--- config.mk ---
export PLATFORM = ihp-sg13g2
export DESIGN_NAME = tank_fill_controller
export DESIGN_NICKNAME = d
export VERILOG_FILES = /design/src/rtl/tank_ctrl_pkg.sv /design/src/rtl/flag_debounce.sv /design/src/rtl/tank_fill_controller.sv
export SDC_FILE = /design/constraint.sdc
export NUM_CORES = 1
export LEC_CHECK = 0
export BUFFER_PORTS_ARGS = -buffer_cell sg13g2_buf_4
export CAP_MARGIN = 20
export CORE_MARGIN = 22
export CORE_UTILIZATION = 40
export DETAILED_ROUTE_END_ITERATION = 12
export GPL_ROUTABILITY_DRIVEN = 0
export PLACE_DENSITY = 0.64
export REMOVE_ABC_BUFFERS = 1
export SETUP_SLACK_MARGIN = 0.4
export SLEW_MARGIN = 20
export SYNTH_ARGS = -nofsm -noshare
export SYNTH_HDL_FRONTEND = slang
export SYNTH_SLANG_ARGS = --single-unit
--- constraint.sdc ---
create_clock -name clk -period 1.87 [get_ports clk]
set_input_delay 0.2805 -clock clk [delete_from_list [all_inputs] [get_ports clk]]
set_output_delay 0.2805 -clock clk [all_outputs]
set_load 0.005 [all_outputs]
--- src/rtl/tank_ctrl_pkg.sv ---
// Shared types for the tank fill controller: FSM state encoding,
// debounced comparator flag codes and the code validity check.
package tank_ctrl_pkg;

   typedef enum logic [2:0] {
      ST_IDLE  = 3'd0,
      ST_FILL  = 3'd1,
      ST_FULL  = 3'd2,
      ST_DRAIN = 3'd3,
      ST_FAULT = 3'd4
   } state_t;

   // Flag pattern is {gt, eq, lt}
   localparam logic [2:0] CODE_UNK = 3'b000;
   localparam logic [2:0] CODE_LT  = 3'b001;
   localparam logic [2:0] CODE_EQ  = 3'b010;
   localparam logic [2:0] CODE_GT  = 3'b100;

   function automatic logic is_valid_code(input logic [2:0] c);
      return (c == CODE_LT) || (c == CODE_EQ) || (c == CODE_GT);
   endfunction

endpackage

--- src/rtl/flag_debounce.sv ---
// Run-length debouncer for the comparator flag pattern; emits the
// accepted code and a single upd pulse once a run reaches DEB_CYCLES.
module flag_debounce
   import tank_ctrl_pkg::*;
#(
   parameter int DEB_CYCLES = 4
) (
   input  logic       clk,
   input  logic       rst,
   input  logic [2:0] p,
   output logic [2:0] stable,
   output logic       upd
);

   localparam int CW = $clog2(DEB_CYCLES + 1);
   localparam logic [CW-1:0] C_ONE = CW'(1);
   localparam logic [CW-1:0] C_MAX = CW'(DEB_CYCLES);
   localparam logic [CW-1:0] C_PRE = CW'(DEB_CYCLES - 1);

   logic [2:0]    r_prev;
   logic [2:0]    r_stable;
   logic [CW-1:0] r_cnt;
   logic          r_upd;

   logic w_same;
   logic w_hit;

   assign w_same = (p == r_prev);
   // Counter saturates at C_MAX, so the hit happens once per run
   assign w_hit  = w_same && (r_cnt == C_PRE);

   always_ff @(posedge clk) begin
      if (rst) begin
         r_prev   <= CODE_UNK;
         r_stable <= CODE_UNK;
         r_cnt    <= '0;
         r_upd    <= 1'b0;
      end else begin
         r_prev <= p;
         r_upd  <= w_hit;
         if (!w_same) begin
            r_cnt <= C_ONE;
         end else if (r_cnt != C_MAX) begin
            r_cnt <= r_cnt + C_ONE;
         end
         if (w_hit) begin
            r_stable <= p;
         end
      end
   end

   assign stable = r_stable;
   assign upd    = r_upd;

endmodule

--- src/rtl/tank_fill_controller.sv ---
// Fill/drain valve controller: debounced level flags drive a Moore FSM
// with per-state timeout and a sticky overshoot/fault alarm.
module tank_fill_controller
   import tank_ctrl_pkg::*;
#(
   parameter int DEB_CYCLES    = 4,
   parameter int FILL_TIMEOUT  = 200,
   parameter int DRAIN_TIMEOUT = 100
) (
   input  logic       clk,
   input  logic       rst,
   input  logic       en,
   input  logic       lt,
   input  logic       eq,
   input  logic       gt,
   input  logic       ack,
   output logic       valve,
   output logic       drain,
   output logic       alarm,
   output logic       fault,
   output logic [2:0] state
);

   localparam int TMAX =
      (FILL_TIMEOUT > DRAIN_TIMEOUT) ? FILL_TIMEOUT : DRAIN_TIMEOUT;
   localparam int TW = $clog2(TMAX);
   localparam logic [TW-1:0] T_ONE     = TW'(1);
   localparam logic [TW-1:0] FILL_LIM  = TW'(FILL_TIMEOUT - 1);
   localparam logic [TW-1:0] DRAIN_LIM = TW'(DRAIN_TIMEOUT - 1);

   logic [2:0]    w_pat;
   logic [2:0]    w_stable;
   logic          w_upd;
   logic          w_inv;
   logic          w_fill_to;
   logic          w_drain_to;
   logic          w_over;
   logic          w_set;
   logic          w_timing;

   state_t        r_state;
   state_t        w_next;
   logic [TW-1:0] r_tmr;
   logic          r_alarm;

   assign w_pat = {gt, eq, lt};

   flag_debounce #(
      .DEB_CYCLES(DEB_CYCLES)
   ) u_deb (
      .clk   (clk),
      .rst   (rst),
      .p     (w_pat),
      .stable(w_stable),
      .upd   (w_upd)
   );

   // UNK is neither valid nor a fault trigger
   assign w_inv = w_upd
                  && !is_valid_code(w_stable)
                  && (w_stable != CODE_UNK);

   assign w_fill_to  = (r_tmr == FILL_LIM);
   assign w_drain_to = (r_tmr == DRAIN_LIM);

   always_comb begin
      w_next = r_state;
      w_over = 1'b0;
      unique case (r_state)
         ST_IDLE: begin
            if (w_inv) begin
               w_next = ST_FAULT;
            end else if (en && (w_stable == CODE_LT)) begin
               w_next = ST_FILL;
            end else if (en && (w_stable == CODE_GT)) begin
               w_next = ST_DRAIN;
            end
         end
         ST_FILL: begin
            if (w_inv || w_fill_to) begin
               w_next = ST_FAULT;
            end else if (!en) begin
               w_next = ST_IDLE;
            end else if (w_stable == CODE_EQ) begin
               w_next = ST_FULL;
            end else if (w_stable == CODE_GT) begin
               w_next = ST_DRAIN;
               w_over = 1'b1;
            end
         end
         ST_FULL: begin
            if (w_inv) begin
               w_next = ST_FAULT;
            end else if (!en) begin
               w_next = ST_IDLE;
            end else if (w_stable == CODE_LT) begin
               w_next = ST_FILL;
            end else if (w_stable == CODE_GT) begin
               w_next = ST_DRAIN;
            end
         end
         ST_DRAIN: begin
            if (w_inv || w_drain_to) begin
               w_next = ST_FAULT;
            end else if (!en) begin
               w_next = ST_IDLE;
            end else if (w_stable == CODE_EQ) begin
               w_next = ST_FULL;
            end else if (w_stable == CODE_LT) begin
               w_next = ST_FILL;
            end
         end
         ST_FAULT: begin
            if (ack) begin
               w_next = ST_IDLE;
            end
         end
         default: begin
            w_next = ST_FAULT;
         end
      endcase
   end

   always_ff @(posedge clk) begin
      if (rst) begin
         r_state <= ST_IDLE;
      end else begin
         r_state <= w_next;
      end
   end

   assign w_timing = (r_state == ST_FILL) || (r_state == ST_DRAIN);

   // Saturating count; the timeout compare fires before the top
   always_ff @(posedge clk) begin
      if (rst) begin
         r_tmr <= '0;
      end else if ((w_next != r_state) || !w_timing) begin
         r_tmr <= '0;
      end else if (r_tmr != '1) begin
         r_tmr <= r_tmr + T_ONE;
      end
   end

   assign w_set = w_over
                  || ((w_next == ST_FAULT) && (r_state != ST_FAULT));

   // A new set beats a simultaneous ack
   always_ff @(posedge clk) begin
      if (rst) begin
         r_alarm <= 1'b0;
      end else if (w_set) begin
         r_alarm <= 1'b1;
      end else if (ack) begin
         r_alarm <= 1'b0;
      end
   end

   assign valve = (r_state == ST_FILL);
   assign drain = (r_state == ST_DRAIN);
   assign fault = (r_state == ST_FAULT);
   assign alarm = r_alarm;
   assign state = r_state;

endmodule

# Word-level counts from Yosys, hierarchy flattened
# Index checks and enable logic that the tools add are counted.
# word_totals
regBits,22
inputBits,7
out_inout_bits,7
word_cells,73
# op_classes
addsub,2
n_eq_ne,17
n_mux,25
bitwise,1
reduce_logical,20
# op_table
cell,n
$mux W3,15
$pmux W3 S5,1
$eq A3 B2 Y1 const B,4
$eq A3 B3 Y1 const B,3
$mux W1,9
$add A8 B1 Y8 const B,1
$eq A8 B7 Y1 const B,1
$eq A8 B8 Y1 const B,1
$ne A8 B8 Y1 const B,1
$logic_or A1 B1 Y1,7
$eq A3 B1 Y1 const B,2
$logic_and A1 B1 Y1,6
$ne A3 B3 Y1 const B,2
$reduce_or A2 Y1,2
$add A3 B1 Y3 const B,1
$eq A3 B3 Y1,1
$logic_not A3 Y1,1
$ne A3 B3 Y1,1
$reduce_bool A3 Y1,1
$logic_not A1 Y1,2
$ne A2 B2 Y1 const B,1
$reduce_bool A2 Y1,1
$not A1 Y1,1

# Depth between registers and ports, before layout
# Gate-level depths: netlist of the first run.
# depth
ltp_word,13
depth_mapped,7
depth_no_buf,5

# Cells and area by module
# From an unflattened synthesis of the first run, not the netlist that was laid out.
# unflattened
cells_unflattened,149
area_unflattened_um2,2443.8
# modules_own_cells
mod,instances,cells_each,area_each_um2
tank_fill_controller,1,112,1632.8
flag_debounce,1,37,811.0

# Worst setup path after synthesis of the first run
# No wires, ideal clock.
# synth_path
kind,register -> register
startpoint,register u_deb.r_stable[2] (netlist: u_deb.stable[2])
endpoint,register r_tmr[0]
setup_ns,0.141
arrival_ns,0.857
setup_slack_ns,0.872
stages_incl_launch_ff,8
synth_period_minus_slack_ns,0.998
cell_sequence,dfrbpq_1 buf_16 nor2b_2 nand3_1 a21oi_1 o21ai_1 buf_2 a221oi_1
# synth_between
elab_chain_len,12
word_cells_on_any_way,31
# synth_rtl
element,line_no,rtl
start: declaration,flag_debounce.sv:21,logic [2:0] r_stable;
start signal: assignment,flag_debounce.sv:47,r_stable <= p;
$eq A3 B1 Y1 or $eq A3 B2 Y1 (tied branches),--,
$logic_or A1 B1 Y1 (2 in a row),tank_ctrl_pkg.sv:20,return (c == CODE_LT) || (c == CODE_EQ) || (c == CODE_GT);
$logic_not A1 Y1,tank_fill_controller.sv:60,&& !is_valid_code(w_stable)
$logic_and A1 B1 Y1,tank_fill_controller.sv:60,
$logic_and A1 B1 Y1,tank_fill_controller.sv:61,&& (w_stable != CODE_UNK);
$logic_or A1 B1 Y1 (on tied branches),"tank_fill_controller.sv:103, tank_fill_controller.sv:80",
$mux W3 (on tied branches),"tank_fill_controller.sv:103, tank_fill_controller.sv:80",
$pmux W3 S5 *,tank_fill_controller.sv:69,unique case (r_state)
$ne A3 B3 Y1 *,tank_fill_controller.sv:138,end else if ((w_next != r_state) || !w_timing) begin
$logic_or A1 B1 Y1 *,tank_fill_controller.sv:138,
$reduce_or A2 Y1 (no line) *,--,
end signal: assignment,tank_fill_controller.sv:141,r_tmr <= r_tmr + T_ONE;
end: declaration,tank_fill_controller.sv:43,logic [TW-1:0] r_tmr;
# Every way passes the cells marked *; elsewhere a longest branch is shown, timed or not.
# A chain may end at the register's enable or synchronous reset.

# Final worst setup path of the first run
# layout_path
startpoint,register u_deb.r_stable[2] (netlist: u_deb.stable[2])
endpoint,register r_tmr[3]
# The elaborated chain is that of the path after synthesis.

==> reports/qor.csv, run 1 <==
stage,metric,value,unit
outcome,outcome,finished clean,
clock_tree,clk_latency,0.19,ns
routing,initialDrtViolationCount,103,
synth,syn_avg_cell_area,14.9,um2
routing,postRouteAntennaNets,0,
sta,skew,0.00321,ns
sta,rsz0062_at_grt,no,
power,combPwrFrac,0.036,
final_layout,areaGrowthSynthToFinish,12.4,%
power,p_leak,223,nW
final_layout,stdcell_area,2970,um2
synth,yosysWarnings,1,
placed_design,dpl.hpwl,3.25,mm
final_layout,diodes,0,
clock_tree,cts.clk_slew.worst_paths,0.04,ns
floorplanning,die_y,125,um
clock_tree,hold_buffers,0,
sta,worstMarginPinSlew,0.372,ns
final_layout,drive_gt1_frac,0.102,
critical_path,start_kind,register,
grt,grt_usage,0.0409,
worst_hold_path,min_from,rst,
floorplanning,core,6440,um2
job,maxCapViolations,0,
routing,avgRoutedWirePerCell,19.4,um
synth,synth_cells,177,
critical_path,end_kind,register,
clock_tree,cts_buffers,5,
critical_path,rr_worst_depth,5,
routing,viasPerCell,5.96,
worst_hold_path,whs_path_depth,2,
grt,grt_util_metal4,0,
synth,ys_ff_latch,22,
grt,antenna_found_initial,0,
grt,grt_pass1_vias,1324,
final_layout,fillers,415,
routing,wl,4.16,mm
clock_tree,cts_root_buffer,buf_4,
placed_design,dp_slack,0.594,ns
clock_tree,cts-resized-gates,0,
synth,yosysSeqAreaShare,0.407,
power,p_switching,0.124,mW
routing,vias,1282,
grt,overflow,0,
floorplanning,dieWidth,125,um
final_layout,final_core_util,0.462,
power,swShare,0.141,
sta,drv_fanout,0,
grt,grt_pass1_wl,7.29,mm
power,pwr-share-clk,0.235,
clock_tree,clock_sinks,22,
power,seq_power_share,0.729,
final_layout,instances_no_fill,215,
clock_tree,cts_tree,done,
sta,timing.final.crit_share,0.692,
sta,worst_slack,0.576,ns
sta,setup_tns,0,ns
critical_path,critPathTopFamily,compound AO/OA/AOI/OAI gates,
worst_hold_path,whs_endpoint,u_deb.r_prev[1],
grt,grt-busiest-layer,Metal2,
sta,max_freq,0.773,GHz
power,power.total,0.880,mW
routing,drt-pass1-iter-count,4,
grt,use_metal2,0.105,
placed_design,post_dp_cell_area,2890,um2
floorplanning,start_util,0.411,
floorplanning,pin_count,14,
placed_design,portBuffers,13,
power,power_density,296,nW/um2
critical_path,cp_slowest_cell,a22oi_1,
critical_path,worstPathMaxFanout,8,
synth,ys.flop_type,dfrbpq_1,
floorplanning,fp.dieArea,15700,um2
grt,use_metal3,0.0639,
critical_path,reg2reg_slack,0.58,ns
critical_path,timing.rr.end,r_tmr[3],
sta,whs,0.233,ns
grt,grt_max_degree,9,
clock_tree,clockBufferDepth,2,
clock_tree,cts_setup_buffers,0,
placed_design,placed_cells_incl_taps,208,
sta,drv_slew,0,
routing,route.detailed.drc,0,
power,power.internal,0.756,mW
floorplanning,rows,21,
critical_path,r2r_start,u_deb.stable[2],
power,irDropWorstVdd,0.00298,V
critical_path,arrival,1.33,ns
critical_path,required,1.91,ns
floorplanning,taps,0,
final_layout,nNetsFinal,222,
sta,setup_violations,0,
clock_tree,htree_levels,2,
critical_path,critical_path_class,reg2reg,
critical_path,crit_buf_inv,1,
sta,hold_violations,0,
critical_path,slowest_delay,0.30,ns
critical_path,cp_cell_sequence,buf_1 -> nor2b_2 -> nand4_1 -> a22oi_1 -> a221oi_1,
synth,synth_area,2650,um2
sta,slew_headroom,0.852,
worst_hold_path,hp-class,in2reg,
critical_path,critPathLaunch,u_deb.stable[2],
sta,min_period,1.29,ns
synth,ys_types,32,
## logic make-up (layout without fill, tap and decap cells)
group,Yosys count,count (layout),share of synthesized area
mux,2,2,0.0137
buf+inv,22,39,0.0803
flops,22,22,0.407
xor+xnor,7,7,0.0384
simple gates,79,79,0.282
other cells,1,22,0.00274
compound gates,44,44,0.176
## cells in the mapped netlist (all sizes together) (7+ instances only)
| cell | instances | area share |
|---|---|---|
| nand2 | 16 | 0.045 |
| dfrbpq | 22 | 0.41 |
| nor2b | 9 | 0.034 |
| buf | 10 | 0.056 |
| nor2 | 12 | 0.033 |
| a221oi | 9 | 0.049 |
| inv | 12 | 0.025 |
| nand3 | 9 | 0.031 |
| nor3 | 7 | 0.027 |
| nand3b | 8 | 0.038 |
| a21oi | 15 | 0.051 |
| o21ai | 14 | 0.048 |
## worst max path at each step
stage	endpoint	slack [ns]	cells after the start
6_report	r_tmr[3]	0.58	5
5_1_grt	r_tmr[3]	0.45	6
4_1_cts	r_tmr[3]	0.58	5
3_3_place_gp	r_tmr[3]	0.60	5
2_1_floorplan	r_tmr[0]	0.83	4
3_5_place_dp	r_tmr[3]	0.59	5
## cells in the final DEF (no fill, tap or decap), drive strengths merged, types with 4 or more instances in the layout
cell type,instances
nand2,16
a21oi,15
nand4,4
xnor2,6
nor3,7
nor2b,9
buf,25
nand3,9
nand3b,8
tiehi,22
nor2,12
inv,14
dfrbpq,22
and2,6
a221oi,9
o21ai,14
## flip-flops by register name, summed over array words and instances, names as in the netlist
| signal | cells |
|---|---|
| r_tmr | 8 |
| u_deb.r_prev | 3 |
| state | 3 |
| u_deb.upd | 1 |
| u_deb.r_cnt | 3 |
| alarm | 1 |
| u_deb.stable | 3 |
## power by group through the flow
stage	combinational (mW)	clock, mW	sequential, mW
floorplan	0.0175	0	0.649
global placement	0.0317	0	0.650
detailed placement	0.0317	0	0.650
CTS	0.0318	0.217	0.641
global route	0.0361	0.230	0.641
finish	0.0320	0.207	0.642
## worst reg2reg max path: stages, from the launching register on
cell	delay, ns
dfrbpq_1	0.21
buf_1	0.17
nor2b_2	0.18
nand4_1	0.13
a22oi_1	0.30
a221oi_1	0.17
## per-layer routing
metal   up-vias  wire, um
Metal4        2       118
Metal1      695         -
Metal5        -         4
Metal2      561      2130
Metal3       24      1910
## area by class of cell
cell class / instances / area [um2] / share of cell area
multi-input combinational: 132 / 1350 / 0.453
sequential: 22 / 1080 / 0.362
timing repair buffer: 20 / 240 / 0.0805
inverter: 12 / 65.3 / 0.0220
clock buffer: 5 / 72.6 / 0.0244
clock inverter: 2 / 10.9 / 0.00366
tie: 22 / 160 / 0.0537
Note: power is estimated with default switching activity, not from simulation.
==> inputs of run 2 (changes only) <==
--- a/config.mk
+++ b/config.mk
@@ -5,13 +5,14 @@
 export SDC_FILE = /design/constraint.sdc
 export NUM_CORES = 1
 export LEC_CHECK = 0
+export ABC_AREA = 1
 export BUFFER_PORTS_ARGS = -buffer_cell sg13g2_buf_4
 export CAP_MARGIN = 20
 export CORE_MARGIN = 22
 export CORE_UTILIZATION = 40
 export DETAILED_ROUTE_END_ITERATION = 12
 export GPL_ROUTABILITY_DRIVEN = 0
-export PLACE_DENSITY = 0.64
+export PLACE_DENSITY = 0.67
 export REMOVE_ABC_BUFFERS = 1
 export SETUP_SLACK_MARGIN = 0.4
 export SLEW_MARGIN = 20
==> constraint.sdc (replaced) <==
create_clock -name clk -period 1.1 [get_ports clk]
set_input_delay 0.165 -clock clk [delete_from_list [all_inputs] [get_ports clk]]
set_output_delay 0.165 -clock clk [all_outputs]
set_load 0.005 [all_outputs]
==> run 2 against run 1 <==
The run now ends with setup timing unresolved. Clock skew up 0.0038 ns. Sequential cell count unchanged. Combinational power up 82%. Clock power up 74%. Maximum frequency down 5.9%. Sequential power up 70%. Global-route usage up 0.56 points. Critical path depth up 7. Count of clock-buffer cells in the layout unchanged. Worst setup slack worse by 0.85 ns. Design area up 16%. Critical path type unchanged. Critical endpoint is now r_tmr[1].
==> reports/qor.csv, run 2 <==
stage,metric,value,unit
outcome,outcome,finished with violations,
final_layout,areaGrowthSynthToFinish,59.4,%
critical_path,worstPathMaxFanout,8,
placed_design,dpl.hpwl,3.15,mm
clock_tree,hold_buffers,0,
floorplanning,pin_count,14,
grt,grt_pass1_wl,7.27,mm
sta,min_period,1.38,ns
grt,grt_pass1_vias,1241,
clock_tree,cts_tree,done,
synth,yosysTopAreaCellShare,0.497,
synth,yosysWarnings,1,
power,pwr-share-clk,0.238,
outcome,violations,setup timing,
power,swShare,0.148,
job,maxCapViolations,0,
worst_hold_path,whs_path_depth,2,
clock_tree,clockBufferDepth,2,
critical_path,r2r_start,u_deb.stable[1],
final_layout,diodes,0,
synth,yosysSeqAreaShare,0.497,
clock_tree,clk_latency,0.19,ns
sta,hold_violations,0,
final_layout,largest_register,r_tmr,
final_layout,nNetsFinal,268,
sta,skew,0.00700,ns
routing,avgRoutedWirePerCell,18.9,um
grt,antenna_found_initial,0,
synth,synthTopCellsByCount,"nand2_1 (24), dfrbpq_1 (22), inv_1 (16), nor2_1 (14), nor3_1 (14)",
final_layout,layout_commonest_cell,buf_1,
worst_hold_path,hp-class,in2reg,
sta,worst_slack,-0.276,ns
power,power.total,1.51,mW
grt,overflow,0,
final_layout,largest_register_ffs,8,
synth,synth_cells,150,
sta,max_freq,0.727,GHz
critical_path,critPathLaunch,u_deb.stable[1],
critical_path,start_kind,register,
critical_path,rr_worst_depth,12,
synth,synth_area,2170,um2
sta,drv_fanout,0,
routing,route.detailed.drc,0,
synth,synth_most_common_cell,nand2_1,
critical_path,end_kind,register,
floorplanning,taps,0,
routing,initialDrtViolationCount,77,
synth,yosysTopAreaCell,dfrbpq_1,
power,p_switching,0.223,mW
grt,grt_usage,0.0465,
routing,postRouteAntennaNets,0,
sta,setup_violations,12,
routing,vias,1336,
synth,ys_types,23,
critical_path,critical_path_class,reg2reg,
routing,wl,4.94,mm
synth,ys.flop_type,dfrbpq_1,
floorplanning,dieWidth,118,um
clock_tree,cts_buffers,5,
floorplanning,die_y,118,um
critical_path,timing.rr.end,r_tmr[1],
floorplanning,fp.dieArea,13800,um2
clock_tree,htree_levels,2,
sta,rsz0062_at_grt,yes,
routing,viasPerCell,5.12,
synth,synth_area_leaders,"dfrbpq_1 (50%), nand2_1 (8.0%), nor3_1 (5.9%)",
placed_design,portBuffers,13,
critical_path,required,1.17,ns
critical_path,cp-endpoint,r_tmr[1],
final_layout,layout_common_cells,"buf_1 (58), tiehi (22), nand2_1 (16), inv_1 (15), buf_8 (14)",
clock_tree,clock_sinks,22,
sta,slew_headroom,0.939,
clock_tree,cts.clk_slew.worst_paths,0.04,ns
power,power_density,436,nW/um2
sta,timing.final.crit_share,1.25,
clock_tree,cts_root_buffer,buf_4,
final_layout,drive_gt1_frac,0.314,
final_layout,final_core_util,0.656,
synth,ys_ff_latch,22,
sta,worstMarginPinSlew,0.152,ns
critical_path,reg2reg_slack,-0.28,ns
grt,grt_max_degree,9,
critical_path,arrival,1.45,ns
power,combPwrFrac,0.039,
power,power.internal,1.29,mW
power,irDropWorstVdd,0.00738,V
floorplanning,core,5270,um2
floorplanning,rows,19,
power,p_leak,140,nW
sta,drv_slew,0,
floorplanning,start_util,0.411,
power,seq_power_share,0.723,
synth,syn_avg_cell_area,14.5,um2
routing,drt-pass1-iter-count,4,
==> run 2: cell types whose count changed in the layout (fill, tap and decap cells not counted), moves of 9 or more <==
| cell | before | now |
|---|---|---|
| buf_1 | 7 | 58 |
| dfrbpq_2 | 0 | 9 |
| a221oi_1 | 9 | 0 |
| buf_8 | 0 | 14 |
| nor2_2 | 0 | 9 |
| nand2_2 | 1 | 10 |
| dfrbpq_1 | 22 | 13 |
| nor3_2 | 1 | 10 |
| a21oi_1 | 15 | 6 |
==> run 2: cells by family after synthesis <==
kind of cell / count (synthesis) / share of synthesized area
and+or+nand+nor: 82 / 0.324
xor gates and xnor gates: 6 / 0.0401
AOI/OAI and AO/OA: 18 / 0.0786
DFF: 22 / 0.497
buffers and inverters: 21 / 0.0569
other: 1 / 0.00334
==> run 2: cell type report <==
| type | count | area [um2] |
|---|---|---|
| clock buffer | 5 | 72.6 |
| clock inverter | 2 | 10.9 |
| fill | 267 | 1820 |
| inverter | 20 | 129 |
| multi-input combinational | 106 | 1090 |
| sequential | 22 | 1090 |
| tie | 22 | 160 |
| timing repair buffer | 84 | 898 |
==> run 2: stage by stage <==
| stage | hold slack [ns] | std cells | setup TNS, ns | worst slack, ns | cell area [um2] |
|---|---|---|---|---|---|
| 4_1_cts | 0.128 | 250 | -1.96 | -0.195 | 3140 |
| 3_3_place_gp | 0.306 | 224 | -1.14 | -0.148 | 2800 |
| 3_5_place_dp | 0.327 | 224 | -1.78 | -0.233 | 2800 |
| 6_report | 0.137 | 261 | -2.84 | -0.276 | 3460 |
| 5_1_grt | 0.123 | 261 | -3.71 | -0.350 | 3460 |
| 2_1_floorplan | 0.218 | 170 | -0.158 | -0.0197 | 2320 |
==> run 2: worst min-delay path by stage <==
stage,startpoint,slack (ns),end
detailed placement,u_deb.r_cnt[1],0.33,u_deb.r_cnt[1]
finish,gt,0.14,u_deb.r_prev[2]
global placement,u_deb.r_cnt[1],0.31,u_deb.r_cnt[1]
CTS,gt,0.13,u_deb.r_prev[2]
floorplan,rst,0.22,alarm
global route,gt,0.12,u_deb.r_prev[2]
==> run 2: worst max-delay path: stages (launching register included) <==
cell	delay, ns
dfrbpq_2	0.21
nor2_2	0.05
nor2b_2	0.05
nand3_1	0.15
buf_1	0.11
nand3_1	0.06
nand2_1	0.10
nand2_1	0.06
nand3_1	0.12
buf_1	0.12
a21oi_2	0.08
buf_8	0.10
nor3_2	0.04
==> run 2: routing by layer <==
layer | routed length, um | GRT usage | vias up | part of all wire
Metal4 | 451 | 0.000692 | 2 | 0.091
Metal2 | 2720 | 0.131 | 561 | 0.55
Metal3 | 1770 | 0.0630 | 68 | 0.36
Metal5 | 3 | 0 | - | 0.00061
Metal1 | - | - | 705 | -
==> run 2: power groups by stage <==
stage               logic, mW  registers (mW)  clock network (mW)
finish                 0.0582            1.09               0.360
global route           0.0649            1.09               0.396
floorplan              0.0247            1.10                   0
detailed placement     0.0478            1.10                   0
global placement       0.0466            1.10                   0
CTS                    0.0515            1.09               0.368
==> run 2: timing repair <==
action / 4_1_cts / 5_1_grt
gates resized for setup: 25 / 37
pin swaps: 9 / 15
setup buffers: 19 / 11
endpoints found under the setup margin: 24 / 25
==> inputs of run 3 (changes only) <==
--- a/config.mk
+++ b/config.mk
@@ -12,6 +12,7 @@
 export CORE_UTILIZATION = 40
 export DETAILED_ROUTE_END_ITERATION = 12
 export GPL_ROUTABILITY_DRIVEN = 0
+export MAX_ROUTING_LAYER = Metal4
 export PLACE_DENSITY = 0.67
 export REMOVE_ABC_BUFFERS = 1
 export SETUP_SLACK_MARGIN = 0.4
==> constraint.sdc (replaced) <==
create_clock -name clk -period 1.1 [get_ports clk]
set_input_delay 0 -clock clk [delete_from_list [all_inputs] [get_ports clk]]
set_output_delay 0 -clock clk [all_outputs]
set_load 0.005 [all_outputs]
==> run 3 against run 2 <==
The run ends with hold timing, setup timing unresolved. Clock skew grew 0.00069 ns. Critical path depth up 1. Sequential power barely moved. Count of clock-buffer cells in the layout stayed put. Routed wire length up 1.0%. Combinational power up 13%. Critical endpoint is now state[1]. Largest power group unchanged.
==> reports/qor.csv, run 3 (synthesized netlist as in run 2, its figures left out) <==
stage,metric,value,unit
outcome,outcome,finished with violations,
outcome,violations,"hold timing, setup timing",
sta,skew,0.00769,ns
final_layout,seq_area,1090,um2
critical_path,cp_cell_sequence,nor2_2 -> nor2b_2 -> nand3_1 -> buf_1 -> nand3_1 -> nand2_1 -> nand2_1 -> nand3_1 -> buf_1 -> buf_1 -> buf_1 -> buf_1 -> and3_1,
clock_tree,cts_root_buffer,buf_4,
critical_path,end_kind,register,
routing,drt-pass1-iter-count,4,
final_layout,layout_common_cells,"buf_1 (59), tiehi (22), nand2_1 (16)",
critical_path,critPathTopFamily,simple AND/OR/NAND/NOR gates,
routing,initialDrtViolationCount,63,
power,power_density,442,nW/um2
clock_tree,clk_latency,0.19,ns
placed_design,dpl.hpwl,3.15,mm
critical_path,required,1.19,ns
sta,drv_fanout,0,
sta,whs,-0.0256,ns
placed_design,post_dp_cell_area,2800,um2
floorplanning,taps,0,
sta,slew_headroom,0.938,
sta,rsz0062_at_grt,yes,
floorplanning,pin_count,14,
clock_tree,clockBufferDepth,2,
sta,timing.final.crit_share,1.25,
clock_tree,hold_buffers,4,
sta,min_period,1.37,ns
final_layout,fillers,290,
critical_path,critical_path_class,reg2reg,
critical_path,slowest_delay,0.21,ns
routing,drt-metal2-wl,2.93,mm
clock_tree,cts_tree,done,
grt,overflow,0,
routing,vias,1339,
floorplanning,die_y,118,um
grt,grt_pass1_wl,7.44,mm
final_layout,drive_gt1_frac,0.298,
worst_hold_path,hp-class,in2reg,
clock_tree,cts_buffers,5,
floorplanning,core,5270,um2
critical_path,critPathMostFrequentCell,buf_1,
floorplanning,rows,19,
grt,grt_usage,0.0663,
critical_path,arrival,1.46,ns
critical_path,crit_buf_inv,5,
job,maxCapViolations,0,
power,irDropWorstVdd,0.00743,V
floorplanning,start_util,0.411,
sta,setup_violations,12,
routing,route.detailed.drc,0,
floorplanning,fp.dieArea,13800,um2
sta,worstMarginPinSlew,0.156,ns
sta,hold_violations,7,
sta,max_freq,0.729,GHz
routing,postRouteAntennaNets,0,
floorplanning,dieWidth,118,um
routing,viasPerCell,5.05,
clock_tree,htree_levels,2,
routing,wl,4.99,mm
sta,drv_slew,0,
clock_tree,cts.clk_slew.worst_paths,0.05,ns
routing,metal4_length,315,um
final_layout,stdcell_area,3430,um2
clock_tree,clock_sinks,22,
placed_design,portBuffers,13,
power,power.total,1.52,mW
final_layout,largest_register_ffs,8,
grt,grt_max_degree,9,
routing,route.metal3.wl,1.75,mm
placed_design,dp_slack,-0.233,ns
critical_path,start_kind,register,
final_layout,layout_commonest_cell,buf_1,
final_layout,areaGrowthSynthToFinish,58.1,%
critical_path,cp_slowest_cell,dfrbpq_2,
final_layout,largest_register,r_tmr,
grt,antenna_found_initial,0,
sta,worst_slack,-0.271,ns
routing,avgRoutedWirePerCell,18.8,um
power,p_leak,134,nW
final_layout,multi_input_area,1090,um2
critical_path,worstPathMaxFanout,4,
final_layout,diodes,0,
final_layout,nNetsFinal,272,
grt,grt_pass1_vias,1238,
==> run 3: cell types whose count changed in the layout (fill, tap and decap cells not counted), sizes merged <==
cell         before  now
dlygate4sd3       0    4
==> run 3: worst reg2reg max path: cells and delay by family (launching register included) <==
family,cells,stage delay [ns]
buffers and inverters,5,0.41
flip-flops,1,0.21
AND/OR/NAND/NOR,8,0.65
==> run 3: worst paths after layout <==
| path | start | end | slack, ns | cells after the start |
|---|---|---|---|---|
| max | u_deb.stable[1] | state[1] | -0.27 | 13 |
| min | rst | alarm | -0.03 | 2 |
| max reg2reg | u_deb.stable[1] | state[1] | -0.27 | 13 |
| min reg2reg | u_deb.r_cnt[1] | u_deb.r_cnt[1] | 0.33 | 2 |
==> run 3: per-stage QoR <==
step | util | TNS (ns) | std cells | hold slack, ns
global route | 0.650 | -3.90 | 265 | -0.0252
floorplan | - | -0.158 | 170 | 0.0527
global placement | 0.531 | -1.14 | 224 | 0.166
finish | 0.650 | -2.74 | 265 | -0.0256
detailed placement | 0.531 | -1.78 | 224 | 0.166
CTS | 0.596 | -1.96 | 253 | -0.0310
==> run 3: layout make-up <==
class                   instances  area share
tie cells                      22      0.0465
clock inverters                 2     0.00317
inverters                      20      0.0375
clock buffers                   5      0.0212
flip-flops and latches         22       0.318
multi-input cells             106       0.318
repair buffers                 88       0.255
==> run 3: where the power goes <==
| group | switching [mW] | internal [mW] |
|---|---|---|
| clock | 0.186 | 0.173 |
| sequential | 0.00275 | 1.09 |
| combinational | 0.0344 | 0.0314 |
==> run 3: metal layers <==
layer	vias to the layer above	part of all wire	track usage
Metal1	711	-	-
Metal2	568	0.59	0.136
Metal3	60	0.35	0.0628
Metal4	0	0.063	0.00173
Metal5	-	0	-
==> run 3: timing repair <==
action                     in CTS  in global routing
setup buffers                  18                 12
hold endpoints to repair        9                  7
gates cloned                    0                  0
resized for setup              18                 34
pin swaps                       9                 14
setup endpoints to repair      21                 22
